## src/rtl/macrocell_configuration_stream_decoder.sv

```systemverilog
// macrocell_configuration_stream_decoder: serial macrocell config bits in, one decoded record per macrocell out
`timescale 1ns/1ps
module macrocell_configuration_stream_decoder #(
  parameter int num_labs = 2,
  parameter int macrocells_per_lab = 16,
  parameter int product_terms_per_macrocell = 5,
  parameter int bits_per_macrocell = 14,
  localparam int P = product_terms_per_macrocell,
  localparam int W = bits_per_macrocell,
  localparam int LW = (num_labs > 1) ? $clog2(num_labs) : 1,
  localparam int MW = (macrocells_per_lab > 1) ? $clog2(macrocells_per_lab) : 1,
  localparam int CW = $clog2(W)
) (
  input  logic          i_clock,
  input  logic          i_reset,
  input  logic          i_start,
  input  logic          i_abort,
  input  logic          i_bit_in,
  input  logic          i_bit_valid,
  output logic          o_bit_ready,
  output logic          o_record_valid,
  input  logic          i_record_ready,
  output logic [LW-1:0] o_lab_index,
  output logic [MW-1:0] o_macrocell_index,
  output logic [P-1:0]  o_product_term_enable,
  output logic          o_clear_select,
  output logic          o_enable_preset,
  output logic [1:0]    o_clock_and_enable_switch,
  output logic          o_fast_input_select,
  output logic [2:0]    o_parallel_expander_enable,
  output logic          o_register_bypass_enable,
  output logic          o_busy,
  output logic          o_done
);
  typedef enum logic [1:0] {S_IDLE, S_SHIFT, S_EMIT, S_DONE} state_t;
  state_t r_state, w_next;
  logic [W-1:0] r_sr;
  logic [CW-1:0] r_bit_count;
  logic [LW-1:0] r_lab;
  logic [MW-1:0] r_mc;
  logic w_bit_acc, w_rec_acc, w_last_bit, w_last_rec, w_clear;
  assign w_bit_acc = (r_state == S_SHIFT) && i_bit_valid;
  assign w_rec_acc = (r_state == S_EMIT) && i_record_ready;
  assign w_last_bit = r_bit_count == CW'(W - 1);
  assign w_last_rec = (r_lab == LW'(num_labs - 1)) && (r_mc == MW'(macrocells_per_lab - 1));
  assign w_clear = i_abort || (r_state == S_IDLE && i_start) || r_state == S_DONE;
  assign o_lab_index = r_lab;
  assign o_macrocell_index = r_mc;
  assign o_product_term_enable = r_sr[P-1:0];
  assign o_clear_select = r_sr[P];
  assign o_enable_preset = r_sr[P+1];
  assign o_clock_and_enable_switch = r_sr[P+3:P+2];
  assign o_fast_input_select = r_sr[P+4];
  assign o_parallel_expander_enable = r_sr[P+7:P+5];
  assign o_register_bypass_enable = r_sr[P+8];
  // state register
  always_ff @(posedge i_clock or posedge i_reset)
    if (i_reset) r_state <= S_IDLE;
    else r_state <= w_next;
  // next state and handshake outputs; abort overrides every transition
  always_comb begin
    w_next = r_state;
    case (r_state)
      S_IDLE:  if (i_start) w_next = S_SHIFT;
      S_SHIFT: if (w_bit_acc && w_last_bit) w_next = S_EMIT;
      S_EMIT:  if (w_rec_acc) w_next = w_last_rec ? S_DONE : S_SHIFT;
      default: w_next = S_IDLE;
    endcase
    if (i_abort) w_next = S_IDLE;
    o_bit_ready = r_state == S_SHIFT;
    o_record_valid = r_state == S_EMIT;
    o_busy = r_state != S_IDLE;
    o_done = r_state == S_DONE;
  end
  // shift register, bit counter and record indices; the shift register holds the record during EMIT
  always_ff @(posedge i_clock or posedge i_reset)
    if (i_reset) begin
      r_sr <= '0;
      r_bit_count <= '0;
      r_lab <= '0;
      r_mc <= '0;
    end else if (w_clear) begin
      r_sr <= '0;
      r_bit_count <= '0;
      r_lab <= '0;
      r_mc <= '0;
    end else if (w_bit_acc) begin
      r_sr <= {i_bit_in, r_sr[W-1:1]};
      r_bit_count <= w_last_bit ? '0 : r_bit_count + 1'b1;
    end else if (w_rec_acc && !w_last_rec) begin
      r_bit_count <= '0;
      r_mc <= (r_mc == MW'(macrocells_per_lab - 1)) ? '0 : r_mc + 1'b1;
      r_lab <= (r_mc == MW'(macrocells_per_lab - 1)) ? r_lab + 1'b1 : r_lab;
    end
endmodule

```

## config.mk

```make
export PLATFORM = ihp-sg13g2
export DESIGN_NAME = macrocell_configuration_stream_decoder
export DESIGN_NICKNAME = d
export VERILOG_FILES = /design/src/rtl/macrocell_configuration_stream_decoder.sv
export SDC_FILE = /design/constraint.sdc
export NUM_CORES = 1
export LEC_CHECK = 0
export ABC_AREA = 1
export BUFFER_PORTS_ARGS = -buffer_cell sg13g2_buf_2
export CAP_MARGIN = 15
export CORE_MARGIN = 30
export CORE_UTILIZATION = 50
export CTS_CLUSTER_DIAMETER = 150
export CTS_CLUSTER_SIZE = 4
export DETAILED_ROUTE_END_ITERATION = 7
export PLACE_DENSITY = 0.72
export SETUP_SLACK_MARGIN = 0.5
export SLEW_MARGIN = 20
export SYNTH_ARGS = -nofsm -noshare
export SYNTH_HDL_FRONTEND = slang
export SYNTH_SLANG_ARGS = --single-unit
```

## constraint.sdc

```tcl
create_clock -name i_clock -period 1.4 [get_ports i_clock]
set_clock_uncertainty 0.15 [all_clocks]
set_input_delay 0.14 -clock i_clock [delete_from_list [all_inputs] [get_ports i_clock]]
set_output_delay 0.14 -clock i_clock [all_outputs]
set_load 0.03 [all_outputs]
```

======== Word level (Yosys, flattened, before mapping) ========
Cells that the tools add are included.
operators by class
  $add $sub $neg .......................... 3
  equal/unequal tests ..................... 9
  mux-type cells .......................... 20
  reduce and logical (&&, ||, !) cells .... 18
operator list
  cell                 number
  $mux 4               8
  $mux 14              2
  $mux 2               5
  $add 4x1->4 const B  2
  $eq 4x4->1 const B   2
  $reduce_bool 2->1    4
  $logic_and 1x1->1    6
  $ne 3x2->1 const B   2
  $pmux 2 s3           1
  $reduce_and 3->1     2
  $eq 2x2->1 const B   2
  $mux 1               4
  $ne 3x3->1 const B   1
  $reduce_bool 3->1    1
  $eq 2x1->1 const B   1
  $logic_not 2->1      1
  $logic_or 1x1->1     2
  $ne 2x1->1 const B   1
  $reduce_and 2->1     1
  $add 1x1->1 const B  1
  $logic_not 1->1      1
word-level totals
  register bits ........................... 25
  input bits .............................. 7
  output and inout bits ................... 23
  word-level logic and storage cells ...... 55

======== Logic depth before layout (Yosys ltp) ========
Gate-level depths: netlist of run 1.
  word-level depth ........................ 7
  gate-level depth with buffers ........... 8
  depth with buffers taken out ............ 7

======== Least setup slack after synthesis of run 1 ========
OpenSTA, ideal clock, no wires.
  path kind ............................... register to register
  start point ............................. reg r_state[0]
  end point ............................... reg r_sr[0]
  setup time .............................. 0.127 ns
  arrival time ............................ 0.842 ns
  required time ........................... 1.123 ns
  path slack .............................. 0.282 ns
  cell stages (with the launch flop) ...... 8
  cells stage by stage .................... dfrbpq_1 inv_2 nor2_2 nand2_2 nor2_2 inv_2 buf_4 o21ai_1
on the way
  elaborated cells between the ends (all ways) .. 9
  classes of those cells .................. eq/ne (2); mux (1); reduce/logical (6)
RTL lines
  item                                RTL line  source
  start, declared                     36        state_t r_state, w_next;
  start signal, assigned              59        else r_state <= w_next;
  $eq 2x1->1                          -
  named net o_bit_ready               20        output logic o_bit_ready,
  $logic_and 1x1->1                   42        assign w_bit_acc = (r_state == S_SHIFT) && i_bit_valid;
  $reduce_bool 2->1 (no source line)  -
  end signal, assigned                88        r_sr <= {i_bit_in, r_sr[W-1:1]};
  end, declared                       37        logic [W-1:0] r_sr;
The timed path passes the listed nets, and every way through them passes these cells.
A chain may end at the register's enable or synchronous reset.

======== Worst setup path in the final report of run 1 ========
  start point ............................. reg r_state[0]
  end point ............................... reg r_mc[0] (netlist: o_macrocell_index[0])
on the way
  cells in the longest elaborated chain, start to end .. 6
  elaborated cells between the ends (all ways) .. 14
  classes of those cells .................. eq/ne (4); mux (1); reduce/logical (9)
RTL lines
  item                                                              RTL line  source
  $logic_not 2->1                                                   46        assign w_clear = i_abort || (r_state == S_IDLE && i_start) || r_state == S_DONE;
  $logic_and 1x1->1                                                 46
  $logic_or 1x1->1 (2 in series)                                    46
  $ne 2x1->1 (no source line) or $reduce_bool 2->1 (tied branches)  -
  $reduce_and 2->1 (no source line)                                 -
  end signal, assigned                                              92        r_mc <= (r_mc == MW'(macrocells_per_lab - 1)) ? '0 : r_mc + 1'b1;
  end, declared                                                     40        logic [MW-1:0] r_mc;
Parallel ways exist; a longest one is shown, timed or not.

==> metrics.csv, run 1 <==
stage;metric;value;unit
floorplan;rows;17;
global_route;grt_max_degree;9;
synthesis;ys_seq_area_frac;0.538;
synthesis;ys_ff_latch;25;
clocking;cts_buffers;5;
synthesis;yosysWarnings;1;
floorplan;io_pins;30;
finish;n_antenna_cell;0;
floorplan;coreArea;0.00432;sq mm
sta;timing.final.ws_setup;320;ps
sta;finalCriticalPeriod;1080;ps
sta;fin_crit_sh;0.771;
status;status;finished clean;
global_route;grt-busiest-layer;Metal2;
sta;setup-violations-final;0;
power;power_frac_comb;0.278;
global_route;grt_pass1_vias;1198;
global_route;overflow;0;
finish;final_cell_mix;nand2_1, buf_2, inv_1;
finish;areaGrowthSynthToFinish;36.8;%
synthesis;synth_area_leaders;dfrbpq_1, nand2_1, inv_1, o21ai_1, nand3_1;
drt;drc;0;
power;clkPwrFrac;0.131;
sta;hold_viol;0;
global_route;antenna_found_initial;0;
finish;drive_gt1_frac;0.348;
power;power_density;571;mW/mm^2
power;seq_power_share;0.591;
global_route;use_metal4;0.00258;
synthesis;synth_largest_area_cell;dfrbpq_1;
sta;max_freq;926;MHz
finish;multi_input_comb_area;855;sq um
sta;timing.setup.tns;0;ps
clocking;cts.sinks;25;
placement;dp_slack;194;ps
clocking;clk_latency;210;ps
floorplan;start_util;0.527;
synthesis;netlist_area;0.00228;sq mm
power;p_leak;0.0968;uW
global_route;grt_pass1_wl;7550;um
finish;mostFrequentLayoutCell;nand2_1;
drt;ant_nets;0;
clocking;cts_tree;built;
clocking;clockRootBuffer;buf_2;
drt;wirelength;5060;um
sta;worst_pin_slew;219;ps
finish;stdcell_area;0.00312;sq mm
worst_setup_path;cp_max_fo;8;
placement;portBuffers;29;
drt;wire_per_inst;22.3;um
sta;grt_setup_unrepaired;true;
sta;drv_fanout;0;
worst_setup_path;crit_path_end_kind;flop;
sta;slew_headroom;0.913;
global_route;grtUsagemetal2;0.110;
worst_setup_path;cp.required;1350;ps
floorplan;fp.dieArea;0.0163;sq mm
worst_setup_path;crit_type;flop to flop;
power;p_int;1310;uW
synthesis;synthesis.nets;159;
synthesis;synthDistinctLibCells;18;
placement;gp_congestion;0.519;
drt;firstDrtPassIters;4;
flow_run;max-cap-violations;0;
synthesis;syn_avg_cell_area;15.0;sq um
power;vdd_drop_max;3.95;mV
synthesis;syn-instance-count;152;
power;power_switching_share;0.266;
drt;drt_iter0_markers;81;
synthesis;netlist.area_leader.share;0.538;
clocking;cts_buffer_depth;2;
drt;post_drt_via_cell_ratio;5.28;
worst_setup_path;critPathLaunchType;flop;
finish;nFillCells;201;
finish;regArea;0.00124;sq mm
clocking;path_clk_slew;80;ps
global_route;grt_usage;0.0424;
floorplan;n_tap_cell;0;
hold_path;holdCritPathClass;input port to flop;
worst_setup_path;worstPathArrival;1030;ps
placement;placed_area;0.00257;sq mm
sta;final_max_slew_viol_count;0;
floorplan;die_x;127;um
drt;via_count;1199;
floorplan;die_h;127;um
finish;nets;233;
placement;dp_hpwl;3400;um
clocking;cts.htree.levels;2;
global_route;metal3_usage;0.0630;
power;p_switching;474;uW
cells in the mapped netlist:
cell,instances
nand2_2,6
inv_1,27
nand2b_1,1
nor2b_2,1
a21oi_1,3
inv_2,4
dfrbpq_1,25
buf_4,1
xor2_1,2
nand3_1,14
nor3_1,3
buf_8,1
xnor2_1,2
nand2_1,34
nand4_1,4
o21ai_1,16
nor2_2,5
nor2_1,3
power groups by stage:
stage / combinational (uW) / clock (uW) / sequential [uW]
2_1_floorplan: 237 / 0 / 1080
4_1_cts: 442 / 239 / 1050
3_5_place_dp: 321 / 0 / 1080
3_3_place_gp: 314 / 0 / 1070
5_1_grt: 532 / 262 / 1050
6_report: 495 / 233 / 1050
final cells by class:
class                           instances  area share
Clock inverter                          3     0.00524
Multi-Input combinational cell         94       0.274
Inverter                               31      0.0600
Sequential cell                        25       0.400
Timing Repair Buffer                   69       0.246
Clock buffer                            5      0.0146
registers in the layout (all words and copies together), names as in the netlist:
| register | count |
|---|---|
| r_bit_count | 4 |
| o_macrocell_index | 4 |
| o_lab_index | 1 |
| r_state | 2 |
| r_sr | 14 |
metal layers:
metal | vias to the layer above | wire [um] | part of all wire
Metal4 | 0 | 262 | 0.052
Metal2 | 523 | 2720 | 0.54
Metal3 | 35 | 2080 | 0.41
Metal5 | - | 0 | 0
Metal1 | 641 | - | -
worst paths after layout:
kind	start	endpoint	slack, ps	depth (start not counted)
setup / recovery	r_state[0]$_DFFE_PP0P_	o_macrocell_index[0]$_DFFE_PP0P_	320	6
hold / removal	i_abort	r_state[0]$_DFFE_PP0P_	20	4
setup reg to reg	r_state[0]$_DFFE_PP0P_	o_macrocell_index[0]$_DFFE_PP0P_	320	6
hold reg to reg	r_sr[0]$_DFFE_PP0P_	r_sr[0]$_DFFE_PP0P_	150	2
max in group asynchronous	i_reset	r_state[0]$_DFFE_PP0P_	710	3
min in group asynchronous	i_reset	r_bit_count[0]$_DFFE_PP0P_	150	3
worst max-delay path, cell delays in order, from the launching register on:
cell and delay (ps):
dfrbpq_2 230, buf_2 100, nor3_1 170, nor2_2 120
buf_1 100, nand3_1 50, nand2_1 50
through the flow:
step	hold slack (ps)	total power, uW	instances	util
after floorplan	100	1310	152	-
after global placement	128	1390	186	0.595
after detailed placement	132	1400	186	0.595
after CTS	-11.0	1730	222	0.678
after global routing	10.9	1850	227	0.721
final	17.9	1780	227	0.721
logic make-up after synthesis:
group | Yosys count | synth area share
and+or+nand+nor | 71 | 0.267
buffers and inverters | 33 | 0.0940
DFF | 25 | 0.538
AOI/OAI and AO/OA | 19 | 0.0757
xor gates and xnor gates | 4 | 0.0255
repair_timing:
action | 4_1_cts | 5_1_grt
setup buffers | 26 | 4
endpoints found under the hold margin | 3 | 1
hold buffers | 2 | 1
endpoints found under the setup margin | 29 | 38
pin swaps | 12 | 5
gates resized for setup | 18 | 25
Note: power is estimated with default switching activity, not from simulation.
==> run 2: changes to the inputs <==
--- a/config.mk
+++ b/config.mk
@@ -5,7 +5,7 @@
 export SDC_FILE = /design/constraint.sdc
 export NUM_CORES = 1
 export LEC_CHECK = 0
-export ABC_AREA = 1
+export ABC_AREA = 0
 export BUFFER_PORTS_ARGS = -buffer_cell sg13g2_buf_2
 export CAP_MARGIN = 15
 export CORE_MARGIN = 30
==> constraint.sdc (replaced) <==
create_clock -name i_clock -period 1 [get_ports i_clock]
set_clock_uncertainty 0.15 [all_clocks]
set_input_delay 0.1 -clock i_clock [delete_from_list [all_inputs] [get_ports i_clock]]
set_output_delay 0.1 -clock i_clock [all_outputs]
set_load 0.03 [all_outputs]
==> run 2 against run 1 <==
Against the previous run:
- cell count down 4.4%
- flip-flop and latch count unchanged
- highest routed layer unchanged
- the run now ends with negative hold slack, negative setup slack unresolved
- critical path depth stayed put
- synthesized cell count down 9.2%
==> metrics.csv, run 2 <==
stage;metric;value;unit
status;status;complete, but fails checks;
status;violations;negative hold slack, negative setup slack;
floorplan;n_tap_cell;0;
sta;finalCriticalPeriod;1110;ps
drt;drc;0;
drt;firstDrtPassIters;4;
finish;nFillCells;144;
finish;drive_gt1_frac;0.498;
synthesis;synthesis.nets;145;
synthesis;synth_compound_area_frac;0.137;
sta;slew_headroom;0.930;
global_route;grt_usage;0.0495;
hold_path;holdCritPathClass;input port to flop;
worst_setup_path;crit_type;flop to flop;
power;power_density;519;mW/mm^2
power;p_int;1540;uW
worst_setup_path;cp-endpoint;r_bit_count[3]$_DFFE_PP0P_;
worst_setup_path;crit_path_end_kind;flop;
synthesis;synthDistinctLibCells;25;
worst_setup_path;cp.required;950;ps
finish;areaGrowthSynthToFinish;58.1;%
floorplan;io_pins;30;
placement;dp_cells;180;
power;vdd_drop_max;3.10;mV
floorplan;die_x;127;um
power;seq_power_share;0.739;
finish;largest_reg_flops;14;
worst_setup_path;startpoint;r_state[1]$_DFFE_PP0P_;
synthesis;netlist.area_leader.share;0.549;
floorplan;fp.dieArea;0.0161;sq mm
synthesis;synth.most_common_cell;dfrbpq_1;
global_route;antenna_found_initial;0;
synthesis;synthMuxAreaShare;0.0163;
floorplan;start_util;0.524;
worst_setup_path;cp_max_fo;4;
power;p_leak;0.0872;uW
global_route;grt_max_degree;9;
sta;whs;-89.9;ps
power;p_switching;296;uW
sta;setup-violations-final;28;
synthesis;synth_largest_area_cell;dfrbpq_1;
worst_setup_path;critPathLaunchType;flop;
clocking;cts.htree.levels;2;
worst_setup_path;reg2reg_to;r_bit_count[3]$_DFFE_PP0P_;
sta;grt_setup_unrepaired;true;
synthesis;syn_avg_cell_area;16.2;sq um
drt;wirelength;5970;um
floorplan;die_h;127;um
drt;wire_per_inst;27.5;um
clocking;path_clk_slew;80;ps
synthesis;yosysWarnings;1;
sta;drv_fanout;0;
clocking;cts_buffer_depth;2;
power;clkPwrFrac;0.176;
synthesis;synth_xor_area_frac;0.00650;
finish;regMostFlops;r_sr;
global_route;grt_pass1_wl;8520;um
clocking;clk_latency;210;ps
clocking;clockRootBuffer;buf_2;
clocking;cts_buffers;5;
finish;fin_cells;217;
synthesis;syn-instance-count;138;
worst_setup_path;worstRegToRegCells;6;
drt;ant_nets;0;
placement;dp_hpwl;3530;um
floorplan;coreArea;0.00426;sq mm
synthesis;netlist_area;0.00223;sq mm
clocking;cts_tree;built;
placement;gp_congestion;0.491;
synthesis;ys_ff_latch;25;
worst_setup_path;r2r_start;r_state[1]$_DFFE_PP0P_;
synthesis;ys_top_cells_by_count;dfrbpq_1, o21ai_1, inv_1, nand2_1, nor2_1;
synthesis;synth_area_leaders;dfrbpq_1, o21ai_1, nand2_1, inv_1, nor2_1;
placement;portBuffers;29;
clocking;cts.sinks;25;
sta;hold_viol;8;
finish;n_antenna_cell;0;
sta;fin_crit_sh;1.11;
global_route;grt_pass1_vias;1195;
worst_setup_path;r2r_setup_slack;-110;ps
worst_setup_path;worstPathArrival;1060;ps
sta;final_max_slew_viol_count;0;
global_route;overflow;0;
floorplan;rows;17;
sta;max_freq;899;MHz
flow_run;max-cap-violations;0;
finish;nets;223;
sta;worst_pin_slew;176;ps
finish;mostFrequentLayoutCell;buf_8;
sta;timing.setup.tns;-1910;ps
drt;via_count;1298;
sta;timing.final.ws_setup;-112;ps
finish;final_cell_mix;buf_8, buf_1, inv_1, dfrbpq_2, o21ai_1;
drt;drt_iter0_markers;141;
power;power_frac_comb;0.085;
synthesis;ys.flop_type;dfrbpq_1;
power;power_switching_share;0.161;
drt;post_drt_via_cell_ratio;5.98;
synthesis;synth_comb_area_leader;simple AND/OR/NAND/NOR gates;
synthesis;synth-simple-area-share;0.207;
synthesis;ys_seq_area_frac;0.549;
-- run 2: worst min-delay path by stage --
stage | start | endpoint | slack [ps] | depth (start not counted)
final | i_bit_in | r_sr[13]$_DFFE_PP0P_ | -90 | 3
after global placement | i_bit_in | r_sr[13]$_DFFE_PP0P_ | 110 | 3
after global routing | i_abort | r_state[1]$_DFFE_PP0P_ | -110 | 2
after CTS | i_bit_in | r_sr[13]$_DFFE_PP0P_ | -110 | 3
after floorplan | i_abort | r_state[1]$_DFFE_PP0P_ | 6 | 1
after detailed placement | i_bit_in | r_sr[13]$_DFFE_PP0P_ | 120 | 3
-- run 2: logic make-up (layout without fill, tap and decap cells) --
kind of cell / after synthesis / after routing
AO/OA/AOI/OAI: 32 / 32
XOR/XNOR: 1 / 1
buffers and inverters: 25 / 104
flip-flops: 25 / 25
multiplexers: 2 / 2
AND/OR/NAND/NOR: 53 / 53
-- run 2: what timing repair did --
action,4_1_cts,5_1_grt
setup buffers,27,2
endpoints found under the setup margin,56,48
resized for setup,80,11
pin swaps,10,8
endpoints found under the hold margin,8,8
-- run 2: per-stage QoR --
step	instance area [sq um]	utilization	setup slack, ps	total power (uW)
floorplan	2350	-	-108	1450
global placement	2670	0.627	14.6	1480
detailed placement	2670	0.627	-47.6	1480
CTS	3430	0.807	-53.2	1820
global route	3530	0.829	-135	1880
finish	3530	0.829	-112	1830
-- run 2: power by group through the flow --
stage          Combinational (uW)  Clock, uW  Sequential (uW)
5_1_grt                       163        364             1350
2_1_floorplan                66.5          0             1380
6_report                      155        322             1350
4_1_cts                       143        327             1350
3_5_place_dp                  101          0             1380
3_3_place_gp                 97.8          0             1380
-- run 2: routing by layer --
layer / GRT usage / wire, um / part of all wire / vias to the layer above
Metal1: - / - / - / 627
Metal2: 0.145 / 3540 / 0.59 / 608
Metal3: 0.0612 / 2120 / 0.35 / 63
Metal4: 0.00231 / 315 / 0.053 / 0
Metal5: 0 / 0 / 0 / -
-- run 2: layout make-up --
| cell class | count | area, sq um | share of cell area |
|---|---|---|---|
| clock buffer | 5 | 45.4 | 0.0129 |
| clock inverter | 3 | 16.3 | 0.00463 |
| inverter | 21 | 127 | 0.0360 |
| multi-input combinational | 88 | 931 | 0.264 |
| sequential | 25 | 1270 | 0.359 |
| timing repair buffer | 75 | 1140 | 0.324 |
-- run 2: critical path, cell delays in order, from the launching register on --
cell and delay (ps):
dfrbpq_2 230, buf_2 90, nor2b_2 100, a22oi_1 80, buf_4 120, nor2_2 100, a21o_1 130
==> run 3: changes to the inputs <==
==> constraint.sdc (replaced) <==
create_clock -name i_clock -period 1 [get_ports i_clock]
set_clock_uncertainty 0.15 [all_clocks]
set_input_delay 0.05 -clock i_clock [delete_from_list [all_inputs] [get_ports i_clock]]
set_output_delay 0.05 -clock i_clock [all_outputs]
set_load 0.03 [all_outputs]
==> run 3 against run 2 <==
Against the previous run:
- the run still ends with negative hold slack, negative setup slack unresolved
- total power decreased by 1.1%
- fmax increased by 4.8%
- first-iteration DRC count fell by 29%
- sequential share of layout area up 0.38 points
- die area did not move
- global-route usage decreased by 0.39 points
- clock-buffer cell count unchanged
- combinational power is 15% lower
- register-to-register slack gained 50 ps
- sequential power about the same
- setup slack gained 51 ps
- critical path type unchanged
- largest power group unchanged
- highest routed layer unchanged
==> metrics.csv, run 3 (synthesized netlist as in run 2, its figures left out) <==
stage;metric;value;unit
status;status;complete, but fails checks;
status;violations;negative hold slack, negative setup slack;
worst_setup_path;critPathLaunchType;flop;
worst_setup_path;cp_cell_sequence;nor2b_2 > buf_2 > nand4_1 > o21ai_1 > a21o_1;
clocking;clk_latency;220;ps
clocking;cts_buffer_depth;2;
worst_setup_path;worst_path_largest_cell_delay;230;ps
worst_setup_path;crit_path_end_kind;flop;
placement;dp_hpwl;3510;um
worst_setup_path;cp.required;950;ps
worst_setup_path;critical_path_buf_inv_count;1;
placement;portBuffers;29;
drt;drc;0;
drt;ant_nets;0;
sta;slew_headroom;0.906;
worst_setup_path;crit_type;flop to flop;
sta;finalCriticalPeriod;1060;ps
sta;final_max_slew_viol_count;0;
global_route;grt_usage;0.0456;
global_route;grt_max_degree;9;
finish;drive_gt1_frac;0.450;
sta;fin_crit_sh;1.06;
finish;post-route-util;0.819;
finish;largest_reg_flops;14;
clocking;clockRootBuffer;buf_2;
drt;drt_iter0_markers;100;
finish;areaGrowthSynthToFinish;56.3;%
finish;regMostFlops;r_sr;
clocking;path_clk_slew;80;ps
finish;nets;224;
worst_setup_path;cp_max_fo;5;
finish;n_antenna_cell;0;
global_route;overflow;0;
floorplan;rows;17;
sta;timing.final.ws_setup;-61.4;ps
sta;hold_viol;6;
floorplan;n_tap_cell;0;
clocking;cts_tree;built;
drt;wire_per_inst;25.8;um
floorplan;io_pins;30;
drt;firstDrtPassIters;4;
drt;post_drt_via_cell_ratio;5.76;
finish;final_cell_mix;buf_1, buf_8, inv_1;
sta;whs;-153;ps
finish;mostFrequentLayoutCell;buf_1;
global_route;antenna_found_initial;0;
power;power_density;519;mW/mm^2
finish;fin_cells;218;
clocking;cts_buffers;5;
floorplan;start_util;0.524;
flow_run;max-cap-violations;0;
floorplan;die_h;127;um
sta;setup-violations-final;26;
sta;grt_setup_unrepaired;true;
worst_setup_path;cp_slowest_cell;dfrbpq_2;
clocking;cts.sinks;25;
sta;max_freq;942;MHz
sta;worst_pin_slew;235;ps
drt;wirelength;5630;um
global_route;grt_pass1_vias;1199;
clocking;cts.htree.levels;2;
hold_path;holdCritPathClass;input port to flop;
global_route;grt_pass1_wl;8090;um
worst_setup_path;path_delay_family;simple AND/OR/NAND/NOR gates;
sta;drv_fanout;0;
floorplan;coreArea;0.00426;sq mm
floorplan;die_x;127;um
placement;dp_cells;180;
power;vdd_drop_max;2.75;mV
worst_setup_path;worstPathArrival;1010;ps
floorplan;fp.dieArea;0.0161;sq mm
power;p_leak;0.0903;uW
placement;gp_congestion;0.489;
drt;via_count;1255;
## run 3: cell count changes in the layout (fill, tap and decap cells not counted), moves of 2 or more
cell	delta
nor2_2	-2
nand2_1	+4
nor2_1	+2
buf_2	+2
nand2_2	-4
buf_8	-3
## run 3: worst reg2reg max path: stages (launching register included)
cell and delay, ps:
dfrbpq_2 230, nor2b_2 140, buf_2 130, nand4_1 110, o21ai_1 110, a21o_1 80
## run 3: final timing paths
| kind | startpoint | end | slack (ps) | cells past startpoint |
|---|---|---|---|---|
| hold reg to reg | r_sr[8]$_DFFE_PP0P_ | r_sr[7]$_DFFE_PP0P_ | 160 | 2 |
| hold / removal | i_abort | r_state[1]$_DFFE_PP0P_ | -150 | 2 |
| setup reg to reg | r_state[0]$_DFFE_PP0P_ | r_bit_count[2]$_DFFE_PP0P_ | -60 | 5 |
| setup / recovery | r_state[0]$_DFFE_PP0P_ | r_bit_count[2]$_DFFE_PP0P_ | -60 | 5 |
| max in group asynchronous | i_reset | r_bit_count[1]$_DFFE_PP0P_ | 590 | 3 |
| min in group asynchronous | i_reset | o_macrocell_index[3]$_DFFE_PP0P_ | -90 | 2 |
## run 3: what timing repair did
action | 4_1_cts | 5_1_grt
setup buffers | 26 | 4
pin swaps | 16 | 4
hold endpoints to repair | 6 | 6
setup endpoints to repair | 53 | 48
resized for setup | 70 | 13
## run 3: area by class of cell
| cell class | instances | area [sq um] |
|---|---|---|
| flip-flops and latches | 25 | 1260 |
| repair buffers | 76 | 1140 |
| multi-input cells | 88 | 898 |
| fillers | 141 | 769 |
| inverters | 21 | 120 |
| clock buffers | 5 | 45.4 |
| clock inverters | 3 | 16.3 |
## run 3: stage by stage
step / power, uW / TNS (ps) / setup slack [ps] / area, sq um / hold WS, ps
finish: 1810 / -631 / -61.4 / 3490 / -153
detailed placement: 1480 / -212 / -41.1 / 2660 / 76.3
global route: 1860 / -2740 / -130 / 3490 / -163
global placement: 1480 / -15.3 / -11.1 / 2660 / 66.3
CTS: 1790 / -220 / -47.1 / 3370 / -164
floorplan: 1450 / -1590 / -108 / 2340 / -44.2
## run 3: power by group
| group | total [uW] | switching, uW | internal [uW] |
|---|---|---|---|
| combinational | 131 | 71.0 | 59.9 |
| clock | 327 | 217 | 110 |
| sequential | 1350 | 4.74 | 1350 |
## run 3: metal layers
layer	vias up	routed length, um	global-route usage	share of wire
Metal3	37	2170	0.0686	0.38
Metal5	-	0	0	0
Metal2	590	3280	0.120	0.58
Metal4	0	185	0	0.033
Metal1	628	-	-	-
